$ cat src/rtl/aes_128_keyram_ctrl.sv
// Round-key RAM controller for AES-128: loads NR+1 expanded keys, then paces key_ready per round.
// Define KEYRAM_CTRL_ERR_EN to add a sticky err output flagging ignored requests.
module aes_128_keyram_ctrl #(
    parameter int NR        = 10,
    parameter int ROUND_CYC = 3
) (
    input  logic         clk,
    input  logic         kill,
    input  logic         load_start,
    input  logic         kx_valid,
    input  logic [127:0] kx_key,
    output logic         kx_ready,
    input  logic         run_start,
    output logic         keys_valid,
    output logic         busy,
    output logic [3:0]   round_idx,
    output logic         last_round,
    output logic         run_done,
    output logic         rd_rewind,
    output logic         en_wr,
    output logic [3:0]   addr_wr,
    output logic [127:0] key_round_wr,
    output logic         key_ready
`ifdef KEYRAM_CTRL_ERR_EN
    ,
    output logic         err
`endif
);

    localparam int              CW         = $clog2(ROUND_CYC);
    localparam logic [3:0]      LAST_KEY   = 4'(NR);
    localparam logic [CW-1:0]   CYC_RELOAD = CW'(ROUND_CYC - 1);

    typedef enum logic [1:0] {IDLE, LOAD, RUN} state_t;

    state_t         state, state_nxt;
    logic [3:0]     wr_ptr, wr_ptr_nxt;
    logic [3:0]     wr_addr;
    logic [3:0]     rnd_cnt, rnd_cnt_nxt;
    logic [CW-1:0]  cyc_cnt, cyc_cnt_nxt;
    logic           issued_all, issued_all_nxt;
    logic           accept;
    logic           keys_valid_nxt, en_wr_nxt, rd_rewind_nxt;
    logic           key_ready_nxt, last_round_nxt, run_done_nxt;
    logic [3:0]     addr_wr_nxt, round_idx_nxt;
    logic [127:0]   key_round_wr_nxt;

    assign kx_ready = (state == LOAD);
    assign busy     = (state != IDLE);
    assign accept   = kx_valid && kx_ready;
    // A beat arriving together with a restart becomes key 0 of the new load.
    assign wr_addr  = load_start ? 4'd0 : wr_ptr;

    always_ff @(posedge clk or negedge kill) begin
        if (!kill) begin
            state <= IDLE;
        end else begin
            state <= state_nxt;
        end
    end

    always_comb begin
        state_nxt = state;
        case (state)
            IDLE: begin
                if (load_start) begin
                    state_nxt = LOAD;
                end else if (run_start && keys_valid) begin
                    state_nxt = RUN;
                end
            end
            LOAD: begin
                if (accept && wr_addr == LAST_KEY) begin
                    state_nxt = IDLE;
                end
            end
            RUN: begin
                if (cyc_cnt == '0 && issued_all) begin
                    state_nxt = IDLE;
                end
            end
            default: state_nxt = IDLE;
        endcase
    end

    always_comb begin
        wr_ptr_nxt       = wr_ptr;
        rnd_cnt_nxt      = rnd_cnt;
        cyc_cnt_nxt      = cyc_cnt;
        issued_all_nxt   = issued_all;
        keys_valid_nxt   = keys_valid;
        addr_wr_nxt      = addr_wr;
        key_round_wr_nxt = key_round_wr;
        round_idx_nxt    = round_idx;
        en_wr_nxt        = 1'b0;
        rd_rewind_nxt    = 1'b0;
        key_ready_nxt    = 1'b0;
        last_round_nxt   = 1'b0;
        run_done_nxt     = 1'b0;
        case (state)
            IDLE: begin
                if (load_start) begin
                    wr_ptr_nxt     = 4'd0;
                    keys_valid_nxt = 1'b0;
                end else if (run_start && keys_valid) begin
                    rd_rewind_nxt  = 1'b1;
                    cyc_cnt_nxt    = '0;
                    rnd_cnt_nxt    = 4'd0;
                    issued_all_nxt = 1'b0;
                end
            end
            LOAD: begin
                if (load_start) begin
                    wr_ptr_nxt = 4'd0;
                end
                if (accept) begin
                    en_wr_nxt        = 1'b1;
                    addr_wr_nxt      = wr_addr;
                    key_round_wr_nxt = kx_key;
                    if (wr_addr == LAST_KEY) begin
                        keys_valid_nxt = 1'b1;
                        wr_ptr_nxt     = wr_addr;
                    end else begin
                        wr_ptr_nxt = wr_addr + 4'd1;
                    end
                end
            end
            RUN: begin
                // cyc_cnt counts down the gap to the next key_ready; zero means act this edge.
                if (cyc_cnt == '0) begin
                    if (issued_all) begin
                        run_done_nxt = 1'b1;
                    end else begin
                        key_ready_nxt  = 1'b1;
                        round_idx_nxt  = rnd_cnt;
                        last_round_nxt = (rnd_cnt == LAST_KEY);
                        cyc_cnt_nxt    = CYC_RELOAD;
                        if (rnd_cnt == LAST_KEY) begin
                            issued_all_nxt = 1'b1;
                        end else begin
                            rnd_cnt_nxt = rnd_cnt + 4'd1;
                        end
                    end
                end else begin
                    cyc_cnt_nxt = cyc_cnt - CW'(1);
                end
            end
            default: ;
        endcase
    end

    always_ff @(posedge clk or negedge kill) begin
        if (!kill) begin
            wr_ptr       <= 4'd0;
            rnd_cnt      <= 4'd0;
            cyc_cnt      <= '0;
            issued_all   <= 1'b0;
            keys_valid   <= 1'b0;
            addr_wr      <= 4'd0;
            key_round_wr <= '0;
            round_idx    <= 4'd0;
            en_wr        <= 1'b0;
            rd_rewind    <= 1'b0;
            key_ready    <= 1'b0;
            last_round   <= 1'b0;
            run_done     <= 1'b0;
        end else begin
            wr_ptr       <= wr_ptr_nxt;
            rnd_cnt      <= rnd_cnt_nxt;
            cyc_cnt      <= cyc_cnt_nxt;
            issued_all   <= issued_all_nxt;
            keys_valid   <= keys_valid_nxt;
            addr_wr      <= addr_wr_nxt;
            key_round_wr <= key_round_wr_nxt;
            round_idx    <= round_idx_nxt;
            en_wr        <= en_wr_nxt;
            rd_rewind    <= rd_rewind_nxt;
            key_ready    <= key_ready_nxt;
            last_round   <= last_round_nxt;
            run_done     <= run_done_nxt;
        end
    end

`ifdef KEYRAM_CTRL_ERR_EN
    logic ignored;

    assign ignored = (load_start && state == RUN)
                  || (run_start && (state != IDLE || !keys_valid))
                  || (kx_valid && state != LOAD);

    always_ff @(posedge clk or negedge kill) begin
        if (!kill) begin
            err <= 1'b0;
        end else if (ignored) begin
            err <= 1'b1;
        end
    end
`endif

endmodule

$ cat config.mk
export PLATFORM = asap7
export DESIGN_NAME = aes_128_keyram_ctrl
export DESIGN_NICKNAME = d
export VERILOG_FILES = /design/src/rtl/aes_128_keyram_ctrl.sv
export SDC_FILE = /design/constraint.sdc
export NUM_CORES = 1
export LEC_CHECK = 0
export ABC_CLOCK_PERIOD_IN_PS = 705
export BUFFER_PORTS_ARGS = -buffer_cell BUFx2_ASAP7_75t_R
export CAP_MARGIN = 10
export CORE_ASPECT_RATIO = 1.4
export CORE_MARGIN = 1.2
export CORE_UTILIZATION = 55
export CORNER = TC
export CTS_BUF_LIST = BUFx8_ASAP7_75t_R BUFx16f_ASAP7_75t_R
export DETAILED_ROUTE_END_ITERATION = 8
export PLACE_DENSITY = 0.92
export SLEW_MARGIN = 20
export SYNTH_ARGS = -nofsm -noshare
export SYNTH_HDL_FRONTEND = slang
export SYNTH_SLANG_ARGS = --single-unit
export TNS_END_PERCENT = 20
$ cat constraint.sdc
# times in ps, capacitances in fF
create_clock -name clk -period 705 [get_ports clk]
set_clock_uncertainty 15 [all_clocks]
set_input_delay 70.5 -clock clk [delete_from_list [all_inputs] [get_ports clk]]
set_output_delay 70.5 -clock clk [all_outputs]
set_load 1 [all_outputs]
# After elaboration in Yosys (flattened, before gate mapping)
# Cells that the tools add are included.
dict set report totals {
  reg_bits 155
  in_bits 133
  out_inout_bits 144
  wordCells 94
}
dict set report op_classes {
  addsub 3
  n_eq_ne 16
  muxes 44
  bitwise 1
  n_reduce_logical 16
}
# operator n
set ops {}
lappend ops {{4-bit two-way mux} 8}
lappend ops {{1-bit two-way mux} 22}
lappend ops {{2-bit two-way mux} 8}
lappend ops {{4-bit one-hot mux with 2 select lines} 2}
lappend ops {{2-bit inequality test, second input constant} 7}
lappend ops {{4-bit AND reduction} 3}
lappend ops {{4-bit by 1-bit adder with 4-bit output, second input constant} 2}
lappend ops {{4-bit == test, second input constant} 2}
lappend ops {{2-bit by 1-bit inequality test with 1-bit output, second input constant} 3}
lappend ops {{3-bit inequality test, second input constant} 2}
lappend ops {{2-bit one-hot mux with 3 select lines} 1}
lappend ops {{3-bit AND reduction} 2}
lappend ops {{6-bit AND reduction} 1}
lappend ops {{2-bit nonzero test} 3}
lappend ops {{1-bit logical AND} 4}
lappend ops {{2-bit zero test} 2}
lappend ops {{1-bit one-hot mux with 2 select lines} 2}
lappend ops {{2-bit one-hot mux with 2 select lines} 1}
lappend ops {{2-bit by 1-bit == test with 1-bit output, second input constant} 1}
lappend ops {{2-bit == test, second input constant} 1}
lappend ops {{2-bit AND reduction} 1}
lappend ops {{2-bit by 1-bit subtractor with 2-bit output, second input constant} 1}
lappend ops {{1-bit NOT} 1}

# Logic depth before layout (Yosys ltp)
# Gate-level depths: netlist of run 1.
dict set report depth {
  word_depth 5
  mapped_depth 9
  ltp_nobuf 5
}

# Worst setup path before layout of run 1
# No wires, ideal clock.
dict set report synth_timing {
  path_kind {reg-to-reg}
  startpoint {register state[0]}
  endpoint {register rnd_cnt[2]}
  setup_time_ps 18.7
  arrival_time_ps 231.4
  required_ps 671.3
  slack_ps 439.8
  path_stages_with_launch 9
  synth_period_minus_slack_ps 265.2
  cell_sequence {DFFASRHQNx1 -> BUFx6f -> INVx3 -> OR5x1 -> BUFx6f -> INVx4 -> BUFx6f -> AND4x1 -> AO21x2}
}
dict set report synth_between {
  elab_chain_len 3
  word_cells_on_any_way 10
  classes_between {eq/ne (6); mux (1); reduce/logical (3)}
}
# item line
set synth_lines {}
lappend synth_lines {{start, declared} 36} ;# state_t state, state_nxt;
lappend synth_lines {{start signal, assigned} 58} ;# state <= state_nxt;
lappend synth_lines {{2-bit == test / 2-bit zero test (equally long branches)} 100} ;# case (state)
lappend synth_lines {{2-bit inequality test (no source line) / 2-bit nonzero test (equally long branches)} n/a}
lappend synth_lines {{6-bit AND reduction (no source line)} n/a}
lappend synth_lines {{end signal, assigned} 169} ;# rnd_cnt <= rnd_cnt_nxt;
lappend synth_lines {{end, declared} 39} ;# logic [3:0] rnd_cnt, rnd_cnt_nxt;
# Several ways; a longest one is shown, not always the timed one.
# A chain may end at the register's enable or synchronous reset.

# Final worst setup path of run 1
dict set report layout_timing {
  startpoint {register state[1]}
  endpoint {register key_round_wr[0]}
}
dict set report layout_between {
  elab_chain_len 3
}
# item line
set layout_lines {}
lappend layout_lines {{2-bit by 1-bit == test with 1-bit output *} {48, 100}}
lappend layout_lines {{1-bit logical AND} 50} ;# assign accept = kx_valid && kx_ready;
lappend layout_lines {{2-bit AND reduction (no source line) *} n/a}
lappend layout_lines {{end signal, assigned} 174} ;# key_round_wr <= key_round_wr_nxt;
lappend layout_lines {{end, declared} 22} ;# output logic [127:0] key_round_wr,
# Mark *: on every way between the ends. The rest lies on a longest branch, timed or not.

==> results by group, run 1 <==
Setup path
  – Reg2reg end: key_round_wr[0]
  – Worst r2r src: state[1]
  – WP data arrival: 605 ps
  – Slowest CP cell: INVx5
  – WP buf/inv: 3
  – Worst Setup End Kind: register
  – WP data required: 746 ps
  – Worst setup SP type: register
  – Crit-path cells: INVx3 -> OR3x1 -> BUFx6f -> INVx5 -> AND2x2 -> AO21x1
  – Crit-path max cell delay: 149 ps
  – Cells on worst reg2reg path: 6
  – Setup Crit Path Kind: reg2reg
  – CP Max Fanout: 136
  – Internal reg-to-reg setup slack: 141 ps
  – Top Family by Delay on Critical Path: buffers and inverters

Global route
  – First-pass GRT wire length: 3590 µm
  – Overall routing resource usage: 0.111
  – GRT overflow: 0
  – Largest net degree at the start of global routing: 137
  – Number of global-route vias before repair: 7,145

Timing
  – Setup TNS: 0 ps
  – Max Clock Freq: 1.77 GHz
  – Fin crit share: 0.799
  – Final Max Tran Viols: 71
  – Worst slew margin: -0.172
  – Worst Max-Slew Pin Slew: 375 ps
  – RSZ-0062 raised after global routing: no
  – Final setup viols: 0
  – Final min period: 564 ps
  – WHS: -1.99 ps
  – Final hold violation count: 3
  – Fin worst setup slack: 141 ps

Finish
  – Layout cell share with drive strength beyond 1: 0.414
  – Area occupied by multi-input gates: 29.3 µm²
  – # diodes: 0
  – Register Area: 58.8 µm²
  – Area Growth Syn to Fin: 34.3%
  – Fillers: 811
  – Fin nets: 1,225

CTS
  – CTS-repair resized insts: 0
  – Postcts setup bufs: 0
  – Clock sinks: 155
  – CTS tree: built
  – CTS H-Tree Depth: 4
  – Clock Latency Late Sink: 79 ps
  – Root Driver: BUFx8
  – Hold buffer count at CTS: 0
  – Max clock buf depth: 2
  – CTS Buf Count: 17
  – Clock Pin Slew Worst Setup and Hold Paths: 14 ps

Drt
  – # DRC: 0
  – Drt first pass iters: 4
  – Total Wirelength: 2290 µm
  – WL per Instance: 1.87 µm
  – Total vias in the final route: 7,436
  – Starting DRC count in detailed routing: 195
  – Vias per cell: 6.09
  – Post-DRT Antenna Nets: 0

Placement
  – Gpl congestion: 0.550
  – I/O Buffers: 276
  – Post-placement setup slack: 253 ps
  – DP Wirelength: 1720 µm

Logic synthesis
  – Syn Area/Cell: 0.146 µm²
  – Post-synth top area share: 0.595
  – Cells after synthesis: 676
  – Sequential element share of the synthesized area: 0.595
  – Synth top area cells: DFFASRHQNx1, AO21x1, AND2x2
  – Synth area leader: DFFASRHQNx1
  – Synth Cell Area: 98.7 µm²
  – Synth Register Bits: 155
  – Cell variety after synth: 28
  – Synthesis Warnings: 1

Power
  – Comb pwr share: 0.327
  – Power Internal: 635 µW
  – Net switching power: 294 µW
  – Cell Pwr Density: 7010 nW/µm²
  – Max VDD drop: 0.00452 V
  – Leakage power: 0.0904 µW
  – Reg power frac: 0.358
  – Net Sw Frac: 0.316
  – Clk pwr share: 0.315

Worst hold path
  – Worst Hold Class: in2async

Floorplanning
  – Die X: 13.7 µm
  – Core area: 176 µm²
  – Die footprint: 250 µm²
  – Initial Utilization: 0.561
  – Placement Rows: 58
  – Die Ht: 18.2 µm
  – IO Pins: 277

Run
  – # Max-Cap Violations: 0

Outcome
  – Failing checks: hold timing, slew limit
  – Outcome: complete, but fails checks
[registers in the layout (all words and copies together), names as in the netlist, 2 cells and up]
name / count
state: 2
rnd_cnt: 4
round_idx: 4
cyc_cnt: 2
addr_wr: 4
wr_ptr: 4
key_round_wr: 128
[cell type report]
type                       instances  share of cell area
clock inverter                    14             0.00913
tap                              116              0.0255
multi-input combinational        326               0.221
tie                              155              0.0512
inverter                         159              0.0537
sequential                       155               0.443
timing repair buffer             278               0.154
clock buffer                      18              0.0414
[power by group through the flow]
stage / combinational (µW) / sequential [µW] / clock [µW]
floorplan: 208 / 331 / 0
global placement: 297 / 335 / 0
detailed placement: 300 / 337 / 0
CTS: 302 / 333 / 294
global route: 318 / 335 / 302
finish: 304 / 332 / 293
[through the flow]
stage | area (µm²) | hold slack, ps | std cells | utilization | power (µW)
after CTS | 133 | 8.37 | 1221 | 0.753 | 929
final | 133 | -1.99 | 1221 | 0.753 | 929
after detailed placement | 126 | 43.4 | 1189 | 0.715 | 637
after floorplan | 105 | 34.3 | 830 | - | 539
after global placement | 126 | 41.3 | 1189 | 0.715 | 631
after global routing | 133 | 5.41 | 1221 | 0.753 | 955
[Yosys cell counts]
cell type	number
AND3x1	6
TIEHIx1	1
AOI21x1	2
NAND2x1	9
OA21x2	9
BUFx6f	5
OR5x1	2
DFFASRHQNx1	155
INVx1	155
OR3x1	4
INVx3	2
BUFx2	25
OR4x1	2
AO21x2	1
INVx4	1
OAI21x1	4
AO21x1	133
AO32x1	4
OR2x2	4
OAI22x1	2
OA211x2	2
AND4x1	5
BUFx12f	2
BUFx4f	3
AND2x2	130
NOR2x1	5
AND5x1	2
INVx5	1
[logic make-up (layout without fill, tap and decap cells)]
family / count (synthesis) / after routing / share of synthesized area
other: 1 / 155 / 0.000443
buffers and inverters: 194 / 469 / 0.107
and+or+nand+nor: 169 / 169 / 0.152
DFF: 155 / 155 / 0.595
AOI/OAI and AO/OA: 157 / 157 / 0.145
[cell usage in the layout (no fill, tap or decap)]
cell type	count
NAND2x1	9
OR2x2	4
INVx6	3
OA21x2	9
BUFx8	2
INVx1	157
BUFx2	275
AND2x2	130
DFFASRHQNx1	155
OR4x1	2
AND5x1	2
OR5x1	2
OAI21x1	4
BUFx16f	16
OR3x1	4
AO21x2	1
OA211x2	2
INVx5	4
BUFx6f	2
OAI22x1	2
AO21x1	133
AOI21x1	2
AO32x1	4
TIEHIx1	155
AND4x1	5
INVx3	6
NOR2x1	5
AND3x1	6
INVx4	3
BUFx4	1
[layer usage]
metal	vias up	routed length, µm	global-route usage
M1	2726	-	-
M2	3870	686	0.216
M3	625	1120	0.223
M4	215	251	0.0407
M5	0	225	0.0697
M6	0	0	0
M7	-	0	0
[worst max path at each step]
| stage | start | end | depth (start not counted) |
|---|---|---|---|
| after global placement | state[1] | key_round_wr[54] | 6 |
| after floorplan | state[0] | rnd_cnt[2] | 8 |
| after detailed placement | state[1] | key_round_wr[39] | 6 |
| after global routing | state[1] | key_round_wr[110] | 6 |
| after CTS | state[1] | key_round_wr[43] | 6 |
| final | state[1] | key_round_wr[0] | 6 |
Note: power is estimated with default switching activity, not from simulation.
==> run 2: changes to the inputs <==
Settings changed: ABC_AREA set to 1, ABC_CLOCK_PERIOD_IN_PS 705 to 530, CORE_UTILIZATION 55 to 52, PLACE_DENSITY 0.92 to 0.87.
Clock period 705 ps to 530 ps, I/O delays scaled along.
==> run 2 against run 1 <==
Clock power grew 36%. The flow now finishes without violations. Global-route usage grew 1.3 points. Highest routed layer is now M7. Wire length grew 30%.
==> results by group, run 2 <==
Outcome
  – Outcome: completed

Logic synthesis
  – Synth async-reset ratio: 1.00 (unchanged)
  – Largest family of logic cells by synthesized area: simple AND/OR/NAND/NOR gates
  – Synth cell count leaders: INVx1, NOR2x1, DFFASRHQNx1
  – Post-synthesis compound-gate area fraction: 0.147 (+0.00201)
  – Synth Cell Area: 104 µm² (+5.1%)
  – Area share of fa/ha/maj cells after synthesis: 0 (unchanged)
  – XOR/XNOR share of the synthesized area: 0 (unchanged)
  – Simple-gate share of the synthesized area: 0.170 (+0.0179)
  – Synth Register Bits: 155 (unchanged)
  – Cell variety after synth: 27 (-3.6%)
  – Sequential element share of the synthesized area: 0.567 (-0.0286)
  – Post-synth top flop: DFFASRHQNx1
  – Cells after synthesis: 707 (+4.6%)
  – Synth top area cells: DFFASRHQNx1, NOR2x1, AO21x1
  – Synthesis Warnings: 1 (unchanged)
  – Synth area leader: DFFASRHQNx1
  – Syn Area/Cell: 0.147 µm² (+0.45%)
  – Post-synth top area share: 0.567 (-0.0286)

Power
  – Comb pwr share: 0.248 (-0.079)
  – Cell Pwr Density: 6540 nW/µm² (-6.6%)
  – Reg power frac: 0.361 (+0.003)
  – Power Internal: 695 µW (+9.5%)
  – Max VDD drop: 0.00302 V (-33%)
  – Net switching power: 323 µW (+9.9%)
  – Net Sw Frac: 0.317 (+0.000865)
  – Clk pwr share: 0.391 (+0.076)
  – Leakage power: 0.106 µW (+18%)

CTS
  – CTS tree: built
  – CTS Buf Count: 17 (unchanged)
  – Clock sinks: 155 (unchanged)
  – CTS-repair resized insts: 0 (unchanged)
  – Root Driver: BUFx8
  – Clock Pin Slew Worst Setup and Hold Paths: 13 ps (about the same)
  – CTS H-Tree Depth: 4 (unchanged)
  – Clock Latency Late Sink: 79 ps (about the same)
  – Max clock buf depth: 2 (unchanged)

Setup path
  – Internal reg-to-reg setup slack: 111 ps (-31 ps)
  – CP Max Fanout: 100 (-26%)
  – Setup Crit Path Kind: reg2reg
  – WP data arrival: 472 ps (-132 ps)
  – Worst setup SP type: register
  – Cells on worst reg2reg path: 5 (-1)
  – Worst Setup End Kind: register
  – Worst r2r src: state[1]
  – WP data required: 583 ps (-163 ps)
  – Reg2reg end: key_round_wr[23]

Worst hold path
  – Worst Hold Class: in2reg
  – Min-Delay Path Depth: 3
  – Worst Hold Launch: kx_key[93]
  – Hold Crit Endpoint: key_round_wr[93]

Finish
  – Layout cell share with drive strength beyond 1: 0.413 (-0.000984)
  – # diodes: 0 (unchanged)
  – Max reg flops: 128 (unchanged)
  – Area Growth Syn to Fin: 50.1%
  – Commonest cells after routing, fill and taps aside: BUFx2, INVx1, NOR2x1
  – Largest register by flop count: key_round_wr
  – Commonest non-fill, non-tap cell in the layout: BUFx2
  – Fin nets: 1,513 (+24%)

Floorplanning
  – Placement Rows: 61 (+5.2%)
  – IO Pins: 277 (unchanged)
  – Core area: 196 µm² (+11%)
  – Initial Utilization: 0.530 (-0.0312)
  – Die footprint: 274 µm² (+9.4%)
  – Die Ht: 19.1 µm (+4.7%)
  – Die X: 14.3 µm (+4.5%)

Drt
  – Total vias in the final route: 9,006 (+21%)
  – Total Wirelength: 2980 µm (+30%)
  – # DRC: 0 (unchanged)
  – Vias per cell: 5.94 (-2.4%)
  – Post-DRT Antenna Nets: 0 (unchanged)
  – WL per Instance: 1.96 µm (+4.9%)
  – Starting DRC count in detailed routing: 333 (+71%)
  – Drt first pass iters: 4 (unchanged)

Timing
  – Final hold violation count: 0 (-3)
  – Worst slew margin: 0.153 (+0.325)
  – Final Max Tran Viols: 0 (-100%)
  – WHS: 1.75 ps (+3.74 ps)
  – Worst Max-Slew Pin Slew: 271 ps (-104 ps)
  – Fin crit share: 0.791 (-0.00843)
  – Max Clock Freq: 2.39 GHz (+34%)
  – RSZ-0062 raised after global routing: no
  – Final min period: 419 ps (-144 ps)
  – Setup TNS: 0 ps (unchanged)
  – Final setup viols: 0 (unchanged)

Placement
  – I/O Buffers: 276 (unchanged)
  – DP Wirelength: 1740 µm (+1.1%)
  – Gpl congestion: 0.568 (+3.3%)

Global route
  – Overall routing resource usage: 0.124 (+0.0129)
  – GRT overflow: 0 (unchanged)
  – Number of global-route vias before repair: 8,483 (+19%)
  – First-pass GRT wire length: 4340 µm (+21%)
  – Largest net degree at the start of global routing: 101 (-26%)

Run
  – # Max-Cap Violations: 0 (unchanged)
[run 2: worst max path at each step]
| stage | slack, ps | from | to | cells after the start |
|---|---|---|---|---|
| 6_report | 111 | state[1] | key_round_wr[23] | 5 |
| 3_3_place_gp | 172 | state[1] | key_round_wr[22] | 5 |
| 2_1_floorplan | 285 | state[1] | issued_all | 7 |
| 3_5_place_dp | 165 | state[1] | key_round_wr[29] | 4 |
| 5_1_grt | 118 | state[1] | key_round_wr[23] | 5 |
| 4_1_cts | 161 | state[1] | key_round_wr[23] | 5 |
[run 2: timing repair]
action,CTS,global route
endpoints found under the hold margin,137,41
hold buffers,231,20
setup buffers,0,0
[run 2: critical path: stages, from the launching register on]
cell	delay, ps
DFFASRHQNx1	105
INVx5	28
NOR3x2	52
BUFx6f	55
NOR2x1	40
AO21x1	32
[run 2: routing by layer]
metal / global-route usage / vias to the layer above / wire length, µm
M1: - / 3303 / -
M2: 0.240 / 4672 / 845
M3: 0.268 / 825 / 1570
M4: 0.0422 / 202 / 345
M5: 0.0563 / 2 / 208
M6: 0 / 2 / 0
M7: 0.00124 / - / 3
[run 2: cell type report]
class | instances | area (µm²)
Sequential cell | 155 | 58.8
Fill cell | 754 | 40.1
Timing Repair Buffer | 533 | 39.6
Multi-Input combinational cell | 359 | 32.9
Inverter | 159 | 7.03
Tie cell | 155 | 6.78
Clock buffer | 19 | 5.66
Tap cell | 122 | 3.56
Clock inverter | 13 | 1.36
[run 2: cell families after synthesis]
logic type,Yosys count
other,1
buffers and inverters,192
AND/OR/NAND/NOR,193
AO/OA/AOI/OAI,166
flip-flops,155
[run 2: power groups by stage]
stage                     sequential (µW)  combinational [µW]  clock [µW]
final                                 367                 253         398
after floorplan                       364                 140           0
after CTS                             365                 240         399
after global placement                369                 207           0
after global routing                  369                 263         411
after detailed placement              369                 210           0
[run 2: stage by stage]
| step | util | setup slack (ps) | cell area (µm²) | power, µW | cells |
|---|---|---|---|---|---|
| after detailed placement | 0.664 | 165 | 130 | 579 | 1231 |
| after CTS | 0.785 | 161 | 154 | 1000 | 1494 |
| after global routing | 0.795 | 118 | 156 | 1040 | 1515 |
| final | 0.795 | 111 | 156 | 1020 | 1515 |
| after floorplan | - | 285 | 110 | 504 | 861 |
| after global placement | 0.664 | 172 | 130 | 576 | 1231 |
